$ cat src/rtl/axi_mem_arbiter.sv
// Burst-granular round-robin arbiter for the AXI slave's single-port memory array; grants register one cycle after req.
// Optional idle-grant watchdog is compiled in when ARB_WATCHDOG_EN is defined.
module axi_mem_arbiter #(
  parameter int LEN_WIDTH   = 8,
  parameter int WDOG_CYCLES = 16
) (
  input  logic                 ACLK,
  input  logic                 ARESTN,
  input  logic                 wr_req,
  input  logic [LEN_WIDTH-1:0] wr_len,
  input  logic                 wr_beat,
  output logic                 wr_gnt,
  input  logic                 rd_req,
  input  logic [LEN_WIDTH-1:0] rd_len,
  input  logic                 rd_beat,
  output logic                 rd_gnt,
  output logic                 mem_sel,
  output logic                 busy,
  output logic                 wdog_err
);

  typedef enum logic [1:0] {IDLE, GNT_WR, GNT_RD} state_t;

  state_t               state;
  logic                 last_rd;
  logic [LEN_WIDTH-1:0] len_q;
  logic [LEN_WIDTH-1:0] beat_cnt;
  logic                 own_beat;
  logic                 final_beat;
  logic                 wdog_trip;
  logic                 release_now;
  logic                 take_wr;
  logic                 take_rd;

  // Beats from the engine that does not own the array never reach the counter.
  assign own_beat    = ((state == GNT_WR) && wr_beat) || ((state == GNT_RD) && rd_beat);
  assign final_beat  = own_beat && (beat_cnt == len_q);
  assign release_now = final_beat || wdog_trip;

`ifdef ARB_WATCHDOG_EN
  localparam logic [7:0] WDOG_LAST = 8'(WDOG_CYCLES - 1);
  logic [7:0] idle_cnt;

  assign wdog_trip = (state != IDLE) && !own_beat && (idle_cnt == WDOG_LAST);

  always_ff @(posedge ACLK or negedge ARESTN) begin
    if (!ARESTN) begin
      idle_cnt <= '0;
    end else if ((state == IDLE) || own_beat || wdog_trip) begin
      idle_cnt <= '0;
    end else begin
      idle_cnt <= idle_cnt + 8'd1;
    end
  end
`else
  assign wdog_trip = 1'b0;
`endif

  // Next owner: from IDLE a tie goes to whoever was not served last; on release only the other engine may follow directly.
  always_comb begin
    take_wr = 1'b0;
    take_rd = 1'b0;
    case (state)
      IDLE: begin
        take_wr = wr_req && (!rd_req || last_rd);
        take_rd = rd_req && !take_wr;
      end
      GNT_WR:  take_rd = release_now && rd_req;
      GNT_RD:  take_wr = release_now && wr_req;
      default: ;
    endcase
  end

  always_ff @(posedge ACLK or negedge ARESTN) begin
    if (!ARESTN) begin
      state    <= IDLE;
      last_rd  <= 1'b1;
      len_q    <= '0;
      beat_cnt <= '0;
      wr_gnt   <= 1'b0;
      rd_gnt   <= 1'b0;
      mem_sel  <= 1'b0;
      busy     <= 1'b0;
      wdog_err <= 1'b0;
    end else begin
      wdog_err <= wdog_trip;
      if (release_now) begin
        last_rd <= (state == GNT_RD);
      end
      if (take_wr || take_rd) begin
        state    <= take_wr ? GNT_WR : GNT_RD;
        len_q    <= take_wr ? wr_len : rd_len;
        beat_cnt <= '0;
        wr_gnt   <= take_wr;
        rd_gnt   <= take_rd;
        mem_sel  <= take_rd;
        busy     <= 1'b1;
      end else if (release_now) begin
        // mem_sel deliberately keeps its last value while idle.
        state  <= IDLE;
        wr_gnt <= 1'b0;
        rd_gnt <= 1'b0;
        busy   <= 1'b0;
      end else if (own_beat) begin
        beat_cnt <= beat_cnt + 1'b1;
      end
    end
  end

endmodule

$ cat config.mk
export PLATFORM = ihp-sg13g2
export DESIGN_NAME = axi_mem_arbiter
export DESIGN_NICKNAME = d
export VERILOG_FILES = /design/src/rtl/axi_mem_arbiter.sv
export SDC_FILE = /design/constraint.sdc
export NUM_CORES = 1
export LEC_CHECK = 0
export BUFFER_PORTS_ARGS = -buffer_cell sg13g2_buf_2
export CAP_MARGIN = 30
export CELL_PAD_IN_SITES_DETAIL_PLACEMENT = 0
export CELL_PAD_IN_SITES_GLOBAL_PLACEMENT = 1
export CORE_MARGIN = 30
export CORE_UTILIZATION = 38
export CTS_BUF_LIST = sg13g2_buf_2
export CTS_CLUSTER_DIAMETER = 120
export DETAILED_ROUTE_END_ITERATION = 10
export GPL_ROUTABILITY_DRIVEN = 0
export MAX_ROUTING_LAYER = Metal4
export PLACE_DENSITY_LB_ADDON = 0.05
export SLEW_MARGIN = 20
export SYNTH_ARGS = -nofsm -noshare
export SYNTH_HDL_FRONTEND = slang
export SYNTH_SLANG_ARGS = --single-unit
export TNS_END_PERCENT = 5
$ cat constraint.sdc
create_clock -name ACLK -period 1.6 [get_ports ACLK]
set_input_delay 0.16 -clock ACLK [delete_from_list [all_inputs] [get_ports ACLK]]
set_output_delay 0.16 -clock ACLK [all_outputs]
set_load 0.03 [all_outputs]
$ cat ihp-sg13g2_excerpts/config.mk
# Excerpt of ihp-sg13g2/config.mk
# The design's config.mk overrides what is set with ?=.
export DONT_USE_CELLS += \
sg13g2_lgcp_1 \
sg13g2_sighold \
sg13g2_slgcp_1 \
sg13g2_dfrbp_2
export CORE_MARGIN ?= 17.5
export PLACE_DENSITY ?= 0.65
export MIN_ROUTING_LAYER    ?= Metal2
export MAX_ROUTING_LAYER    ?= Metal5
$ cat ihp-sg13g2_excerpts/tech.lef
# Excerpt of ihp-sg13g2/lef/sg13g2_tech.lef
LAYER Metal2
  TYPE ROUTING ;
  DIRECTION VERTICAL ;
  PITCH 0.48 ;
  WIDTH 0.20 ;
END Metal2
LAYER Metal3
  TYPE ROUTING ;
  DIRECTION HORIZONTAL ;
  PITCH 0.42 ;
  WIDTH 0.20 ;
END Metal3
LAYER Metal4
  TYPE ROUTING ;
  DIRECTION VERTICAL ;
  PITCH 0.48 ;
  WIDTH 0.20 ;
END Metal4
LAYER Metal5
  TYPE ROUTING ;
  DIRECTION HORIZONTAL ;
  PITCH 0.42 ;
  WIDTH 0.20 ;
END Metal5
# Excerpt of ihp-sg13g2/lef/sg13g2_stdcell.lef
SITE CoreSite
  CLASS CORE ;
  SIZE 0.48 BY 3.78 ;
END CoreSite
$ cat ihp-sg13g2_excerpts/setRC.tcl
# Excerpt of ihp-sg13g2/setRC.tcl
# Resistance in kohm and capacitance in pF, per um of wire. Final timing uses extracted values instead.
set_layer_rc -layer Metal2 -resistance 2.53519E-03 -capacitance 1.69121E-04
set_layer_rc -layer Metal3 -resistance 1.54329E-03 -capacitance 1.82832E-04
set_layer_rc -layer Metal4 -resistance 6.31424E-04 -capacitance 1.66454E-04
set_layer_rc -layer Metal5 -resistance 6.84051E-04 -capacitance 8.57431E-05
set_wire_rc -signal -resistance 2.07259E-03 -capacitance 1.73072E-04
set_wire_rc -clock -resistance 2.48603E-03 -capacitance 1.44812E-04
$ cat ihp-sg13g2_excerpts/cells.lib
/* An excerpt, not the whole library; the values are those that the flow read. It holds, for a
   selection of cell families, the type with the most total area after synthesis. It also covers
   part of the worst setup path after layout. Some of that path's arcs have their delay table, in
   full. Of an arc's conditions, only those that set its delay on the path are kept. The other
   tables are samples, cut to their first index points. Other cells, attributes and tables are
   omitted. */
/* ihp-sg13g2/lib/sg13g2_stdcell_typ_1p20V_25C.lib */
library (sg13g2_stdcell_typ_1p20V_25C) {
  delay_model : table_lookup;
  capacitive_load_unit (1,pf);
  leakage_power_unit : "1pW";
  time_unit : "1ns";
  voltage_unit : "1V";
  nom_temperature : 25;
  nom_voltage : 1.2;
  operating_conditions (sg13g2_stdcell_typ_1p20V_25C) {
    process : 1;
    temperature : 25;
    voltage : 1.2;
  }
  lu_table_template (TIMING_DELAY_7x7ds1) {
    variable_1 : input_net_transition;
    variable_2 : total_output_net_capacitance;
  }
  power_lut_template (passive_POWER_7x1ds1) {
    variable_1 : input_transition_time;
  }
  cell (sg13g2_a221oi_1) {
    area : 14.5152;
    pin (Y) {
      direction : "output";
      function : "!((A1*A2)+(B1*B2)+C1)";
      timing () {
        related_pin : "A2";
        timing_sense : negative_unate;
        timing_type : combinational;
        when : "(A1 * B1 * !B2 * !C1)";
        cell_rise (TIMING_DELAY_7x7ds1) {
          index_1 ("0.0186, 0.0966, 0.174, 0.3294, 0.6408, 1.263, 2.5074");
          index_2 ("0.001, 0.0234, 0.039, 0.0648, 0.108, 0.18, 0.3");
          values ( \
            "0.118621, 0.318279, 0.455509, 0.682144, 1.06126, 1.69295, 2.74547", \
            "0.148888, 0.349803, 0.48724, 0.714417, 1.09371, 1.72585, 2.77782", \
            "0.16945, 0.373222, 0.510878, 0.738071, 1.11769, 1.74922, 2.80309", \
            "0.200227, 0.415539, 0.554807, 0.782205, 1.16219, 1.79458, 2.84683", \
            "0.241427, 0.486626, 0.633852, 0.867223, 1.24912, 1.88153, 2.93511", \
            "0.2868, 0.592015, 0.759565, 1.01333, 1.41199, 2.05194, 3.10514", \
            "0.339234, 0.742133, 0.949066, 1.24206, 1.68704, 2.36914, 3.44898" \
          );
        }
      }
    }
    pin (A1) {
      direction : "input";
      capacitance : 0.00296655;
    }
    pin (A2) {
      direction : "input";
      capacitance : 0.00300247;
    }
    pin (B1) {
      direction : "input";
      capacitance : 0.00292453;
    }
    pin (B2) {
      direction : "input";
      capacitance : 0.00302059;
    }
    pin (C1) {
      direction : "input";
      capacitance : 0.0028559;
    }
  }
  cell (sg13g2_buf_4) {
    area : 14.5152;
    cell_leakage_power : 337.354;
    pin (X) {
      direction : "output";
      function : "A";
      timing () {
        related_pin : "A";
        timing_sense : positive_unate;
        timing_type : combinational;
        cell_rise (TIMING_DELAY_7x7ds1) {
          index_1 ("0.0186, 0.0966, 0.174, 0.3294, 0.6408, 1.263, 2.5074");
          index_2 ("0.001, 0.0936, 0.156, 0.2592, 0.432, 0.72, 1.2");
          values ( \
            "0.0708627, 0.146472, 0.190494, 0.262318, 0.382614, 0.582578, 0.915767", \
            "0.112562, 0.189354, 0.233147, 0.305124, 0.425221, 0.625319, 0.958699", \
            "0.142069, 0.221334, 0.264958, 0.336668, 0.456993, 0.657009, 0.989728", \
            "0.186016, 0.270647, 0.313167, 0.384914, 0.504516, 0.704125, 1.03711", \
            "0.250398, 0.343617, 0.387176, 0.458528, 0.576566, 0.774763, 1.10751", \
            "0.343592, 0.452729, 0.497676, 0.567669, 0.685707, 0.882699, 1.21466", \
            "0.476174, 0.609273, 0.659483, 0.731131, 0.84833, 1.04444, 1.3752" \
          );
        }
      }
    }
    pin (A) {
      direction : "input";
      capacitance : 0.00370215;
    }
  }
  cell (sg13g2_dfrbpq_1) {
    area : 48.9888;
    cell_leakage_power : 510.516;
    pin (Q) {
      direction : "output";
      function : "IQ";
    }
    pin (CLK) {
      direction : "input";
      capacitance : 0.00276968;
      internal_power () {
        rise_power (passive_POWER_7x1ds1) {
          index_1 ("0.0186, 0.0966, 0.174");
          values ( \
            "0.0110468, 0.0106605, 0.0106869" \
          );
        }
      }
    }
    pin (D) {
      direction : "input";
      capacitance : 0.00141962;
    }
    pin (RESET_B) {
      direction : "input";
      capacitance : 0.00508666;
    }
    ff (IQ,IQN) {
      clear : "RESET_B'";
      clocked_on : "CLK";
      next_state : "D";
    }
  }
  cell (sg13g2_mux2_1) {
    area : 18.144;
    cell_leakage_power : 246.339;
    pin (X) {
      direction : "output";
      function : "(!S*A0)+(S*A1)";
    }
    pin (A0) {
      direction : "input";
      capacitance : 0.00278055;
    }
    pin (A1) {
      direction : "input";
      capacitance : 0.00288461;
    }
    pin (S) {
      direction : "input";
      capacitance : 0.00505031;
    }
  }
  cell (sg13g2_nor2_1) {
    area : 7.2576;
    cell_leakage_power : 82.9235;
    pin (Y) {
      direction : "output";
      function : "!(A+B)";
    }
    pin (A) {
      direction : "input";
      capacitance : 0.00304068;
    }
    pin (B) {
      direction : "input";
      capacitance : 0.00291906;
    }
  }
  cell (sg13g2_xor2_1) {
    area : 14.5152;
    cell_leakage_power : 184.817;
    pin (X) {
      direction : "output";
      function : "(A^B)";
    }
    pin (A) {
      direction : "input";
      capacitance : 0.00574527;
    }
    pin (B) {
      direction : "input";
      capacitance : 0.00513561;
    }
  }
}
After elaboration in Yosys (flattened, before gate mapping)
Index checks and enable logic that the tools add are counted.
Cells by class
  mux-type cells: 13
  reductions and logical operators: 16
  eq/ne operators: 4
  add/subtract/negate cells: 1
Operator list (number)
  8-bit two-way mux: 4
  8-bit by 1-bit adder with 8-bit output, second input constant: 1
  8-bit equality test: 1
  1-bit logical AND: 7
  2-bit two-way mux: 3
  1-bit two-way mux: 4
  1-bit case mux with 2 select lines: 2
  2-bit nonzero test: 2
  1-bit logical OR: 3
  2-bit by 1-bit equality test with 1-bit output, second input constant: 1
  2-bit equality test, second input constant: 1
  1-bit zero test: 2
  2-bit zero test: 1
  2-bit by 1-bit != test with 1-bit output, second input constant: 1
  2-bit AND reduction: 1
Storage, ports and cells
  output and inout port bits: 5
  input port bits: 22
  register bits: 23

Longest topological paths before layout
  depth after elaboration: 9
  gate-level depth with buffers: 9
  gate-level depth less buffers: 6

Worst setup path before layout
No wires, ideal clock.
  path kind: reg2reg
  start: register state[0]
  end: register len_q[0]
  stages on the path, launching flop included: 9
  path slack: 0.145 ns
  data arrival time: 1.333 ns
  path buffers: 2
  cell sequence: dfrbpq_1 > nand2_1 > o21ai_1 > nand3_1 > buf_4 > a221oi_1 > buf_4 > mux2_1 > mux2_1
Between the ends
  word-level cells in the longest chain between the ends: 7
Ends and longest elaborated chain
  start: declaration: RTL line 24  | state_t state;
  start signal: assignment: RTL line 91  | state <= take_wr ? GNT_WR : GNT_RD;
  2-bit by 1-bit equality test with 1-bit output or 2-bit equality test (tied branches): RTL line 36, 63
  1-bit logical AND: RTL line 36  | assign own_beat = ((state == GNT_WR) && wr_beat) || ((state == GNT_RD) && rd_beat);
  1-bit logical OR: RTL line 36
  1-bit logical AND: RTL line 37  | assign final_beat = own_beat && (beat_cnt == len_q);
  1-bit logical AND (on tied branches): RTL line 69, 68
  1-bit case mux with 2 select lines: RTL line 63  | case (state)
  8-bit two-way mux or 1-bit logical OR (tied branches): RTL line 92, 90
  end signal: assignment: RTL line 92  | len_q <= take_wr ? wr_len : rd_len;
  end: declaration: RTL line 26  | logic [LEN_WIDTH-1:0] len_q;
Several ways; a longest one is shown, not always the timed one.
A chain may end at the register's enable or synchronous reset.

Worst setup path after layout
  start: register beat_cnt[4]
  end: register len_q[5]
Between the ends
  word-level cells in the longest chain between the ends: 5
Ends and longest elaborated chain
  start: declaration: RTL line 27  | logic [LEN_WIDTH-1:0] beat_cnt;
  start signal: assignment: RTL line 105  | beat_cnt <= beat_cnt + 1'b1;
  8-bit equality test (*): RTL line 37
  1-bit logical AND (*): RTL line 37
  1-bit logical AND (on tied branches): RTL line 69, 68
  1-bit case mux with 2 select lines: RTL line 63
  8-bit two-way mux or 1-bit logical OR (tied branches): RTL line 92, 90
Mark *: on every way between the ends. The rest lies on a longest branch, timed or not.

The excerpt's cells in the synthesized netlist
Instances and area
  dfrbpq_1: number 21, area 1028.8 µm²
  mux2_1: number 16, area 290.3 µm²
  xor2_1: number 10, area 145.2 µm²
  nor2_1: number 10, area 72.6 µm²
  buf_4: number 3, area 43.5 µm²
  a221oi_1: number 1, area 14.5 µm²
  types not in the excerpt (18): number 47, area 482.6 µm²
  all cells: number 108, area 2077.5 µm²

Cell delays on the worst setup path of the routed design
Loads are pin plus wire capacitance. Wire resistance can move a delay away from a plain table lookup.
Start of the path
  path kind: reg2reg
  launch clock arrival: 0.2002 ns
Arc by arc
  dfrbpq_1: arc CLK -> Q, edge in and out rise -> fall, wire delay to the input 0.0000 ns, input slew 0.0626 ns, load 0.0231 pF, arc delay 0.2295 ns, arrival at the output 0.4297 ns
  xor2_1: arc A -> X, edge in and out fall -> fall, wire delay to the input 0.0004 ns, input slew 0.0773 ns, load 0.0076 pF, arc delay 0.1277 ns, arrival at the output 0.5578 ns
  nor4_2: arc B -> Y, edge in and out fall -> rise, wire delay to the input 0.0001 ns, input slew 0.0688 ns, load 0.0083 pF, arc delay 0.1668 ns, arrival at the output 0.7247 ns
  nand3_1: arc C -> Y, edge in and out rise -> fall, wire delay to the input 0.0001 ns, input slew 0.1324 ns, load 0.0115 pF, arc delay 0.1586 ns, arrival at the output 0.8835 ns
  a221oi_1: arc A2 -> Y, edge in and out fall -> rise, wire delay to the input 0.0001 ns, input slew 0.1284 ns, load 0.0072 pF, arc delay 0.2134 ns, arrival at the output 1.0969 ns
  buf_4: arc A -> X, edge in and out rise -> rise, wire delay to the input 0.0001 ns, input slew 0.1569 ns, load 0.0523 pF, arc delay 0.1787 ns, arrival at the output 1.2757 ns
  mux2_1: arc S -> X, edge in and out rise -> fall, wire delay to the input 0.0011 ns, input slew 0.0705 ns, load 0.0037 pF, arc delay 0.1688 ns, arrival at the output 1.4456 ns
  mux2_1: arc A1 -> X, edge in and out fall -> fall, wire delay to the input 0.0000 ns, input slew 0.0365 ns, load 0.0024 pF, arc delay 0.1089 ns, arrival at the output 1.5545 ns
At the end point
  data arrival time: 1.5546 ns
  required time: 1.6936 ns
  path slack: 0.1390 ns

==> flow_summary.ini <==
[power_and_ir_drop]
vdd_drop_max_mv = 3.73
leakagePower_nw = 187
cellPowerDensity_nw_per_um2 = 722
finalPower_mw = 1.73

[global_routing]
grt_usage_pct = 4.43
first_global_vias = 924
grt_pass1_wl_mm = 6.01
gr-total-overflow = 0
antenna_found_initial = 0
grt_max_degree = 9

[final_layout]
finish.instance_area_um2 = 2390
nFillCells = 329
final_cell_mix = 30 x buf_2, 21 x dfrbpq_1, 16 x mux2_1
drive_above_1_share_pct = 22.4
multi_input_area_um2 = 951
syn_to_final_growth_pct = 15.1
nets = 168
antenna_cells = 0
regArea_um2 = 1030
final_core_util_pct = 45.3
final_common_cell = buf_2

[worst_setup_path]
arrival_ns = 1.55
required_ns = 1.69
regToRegEndpoint = len_q[5]$_DFFE_PN0P_
reg2reg_depth = 7
crit_fanout = 8
cpMostUsedCell = mux2_1
cpMaxStageDelayCell = dfrbpq_1
crit_path_end_kind = flip-flop
cpPeakStageDelay_ns = 0.23
r2r_start = beat_cnt[4]$_DFFE_PN0P_
crit_type = reg2reg
r2r_slack_ns = 0.14
critical_path.startpoint_type = flip-flop
cp_cell_sequence = xor2_1 -> nor4_2 -> nand3_1 -> a221oi_1 -> buf_4 -> mux2_1 -> mux2_1

[sta]
slew_violations = 0
fin_skew_ns = 0.00833
final_hold_viol_count = 0
min_period_over_period_pct = 91.3
fin_crit_ns = 1.46
rsz0062_at_grt = no
fmax_ghz = 0.684
worst_pin_slew_ns = 0.236
drv_fanout = 0
maxSlewHeadroom_pct = 90.6
setup_tns_ns = 0
setup_viol = 0

[placement]
place_area_um2 = 2320
io_buffers = 25
dpl.hpwl_mm = 3.17

[synth]
netlist_area_um2 = 2080
yosys_register_bits = 21
yosysWarnings = 1
syn_inst = 108
seq_area_frac_synth_pct = 49.5
avgSynthCellArea_um2 = 19.2
yosysUniqueCellTypes = 24
syn_nets = 130

[floorplanning]
io_pins = 27
die_area_um2 = 17900
fp.dieH_um = 134
rows = 19
nWellTaps = 0
start_util_pct = 39.4
die_w_um = 134
core_um2 = 5270

[clock_tree]
cts-htree-levels = 2
cts_root_buf = buf_2
postCtsSetupBuffers = 0
clockBufferDepth = 2
cts_sinks = 21
cts-buffers-inserted = 5
clk_latency_ns = 0.21
cts_tree = done
clk_pin_slew_ns = 0.07
hold_buffers = 0

[drt]
antenna_left = 0
drcViolationCount = 0
drtIter0Drc = 36
via_count = 808
wl_per_cell_um = 26.5
dr.pass1.iters = 4
wl_metal3_mm = 1.84
wl_metal2_mm = 2.05
dr_wl_metal4_um = 1
viasPerCell = 5.50
routed_wl_mm = 3.89

[run]
maxCapViolations = 0

[worst_hold_path]
hold_class = in2async

[run_status]
status = complete, no violations
[cell usage after synthesis, drive strengths merged]
library cell / instances / area (um2)
a21o: 3 / 38.1
a21oi: 2 / 18.1
a221oi: 1 / 14.5
and2: 1 / 9.07
buf: 6 / 68.9
dfrbpq: 21 / 1030
inv: 4 / 21.8
mux2: 16 / 290
nand2: 4 / 29.0
nand2b: 3 / 27.2
nand3: 2 / 18.1
nand3b: 2 / 25.4
nand4: 1 / 10.9
nor2: 10 / 72.6
nor2b: 3 / 27.2
nor3: 4 / 36.3
nor4: 4 / 65.3
o21ai: 4 / 36.3
tielo: 1 / 7.26
xnor2: 6 / 87.1
xor2: 10 / 145
[kinds of logic after synthesis]
logic type / count (synthesis) / share of synthesized area [%]
and+or+nand+nor: 34 / 15.5
buffers and inverters: 10 / 4.37
other: 1 / 0.349
xor gates and xnor gates: 16 / 11.2
muxes: 16 / 14.0
DFF: 21 / 49.5
AOI/OAI and AO/OA: 10 / 5.15
[through the flow]
| stage | setup slack (ns) | hold WS, ns | instances |
|---|---|---|---|
| after floorplan | 0.145 | 0.257 | 108 |
| after global placement | 0.139 | 0.292 | 139 |
| after detailed placement | 0.112 | 0.300 | 139 |
| after CTS | 0.0936 | 0.209 | 147 |
| after global routing | 0.00760 | 0.188 | 147 |
| final | 0.139 | 0.200 | 147 |
[where the power goes]
| part | switching [mW] | internal, mW | total (mW) |
|---|---|---|---|
| combinational | 0.199 | 0.240 | 0.439 |
| sequential | 0.117 | 0.982 | 1.10 |
| clock | 0.120 | 0.0681 | 0.188 |
[metal layers]
metal	part of all wire, %	global-route usage, %
Metal2	53	7.55
Metal3	47	5.43
Metal4	0.026	0
Metal5	0	-
[flip-flops by register name, indices dropped and copies added (netlist names)]
| name | count |
|---|---|
| busy | 1 |
| last_rd | 1 |
| state | 2 |
| len_q | 8 |
| beat_cnt | 8 |
| mem_sel | 1 |
[how the worst max path moves through the flow]
stage	start	to	slack [ns]	cells past startpoint
global route	beat_cnt[4]$_DFFE_PN0P_	len_q[1]$_DFFE_PN0P_	0.008	7
floorplan	state[0]$_DFFE_PN0P_	len_q[0]$_DFFE_PN0P_	0.15	8
detailed placement	beat_cnt[4]$_DFFE_PN0P_	len_q[1]$_DFFE_PN0P_	0.11	7
global placement	beat_cnt[4]$_DFFE_PN0P_	len_q[5]$_DFFE_PN0P_	0.14	7
CTS	beat_cnt[4]$_DFFE_PN0P_	len_q[5]$_DFFE_PN0P_	0.09	7
finish	beat_cnt[4]$_DFFE_PN0P_	len_q[5]$_DFFE_PN0P_	0.14	7
[worst max-delay path, delay by kind of cell (launching register included)]
| kind | cells | cell delay [ns] |
|---|---|---|
| flops | 1 | 0.23 |
| simple gates | 2 | 0.33 |
| xor+xnor | 1 | 0.13 |
| compound gates | 1 | 0.21 |
| buf+inv | 1 | 0.18 |
| mux | 2 | 0.28 |
[what timing repair did]
action                                  in CTS  in global routing
hold endpoints to repair                     0                  0
gates resized for setup                      0                  1
endpoints found under the setup margin       0                  4
[final cells by class]
class                      instances  share of cell area [%]
inverter                           4                   0.910
timing repair buffer              37                    13.4
sequential                        21                    43.0
multi-input combinational         76                    39.8
tie                                1                   0.303
clock inverter                     3                   0.683
clock buffer                       5                    1.90
(Power assumes the default switching activity.)
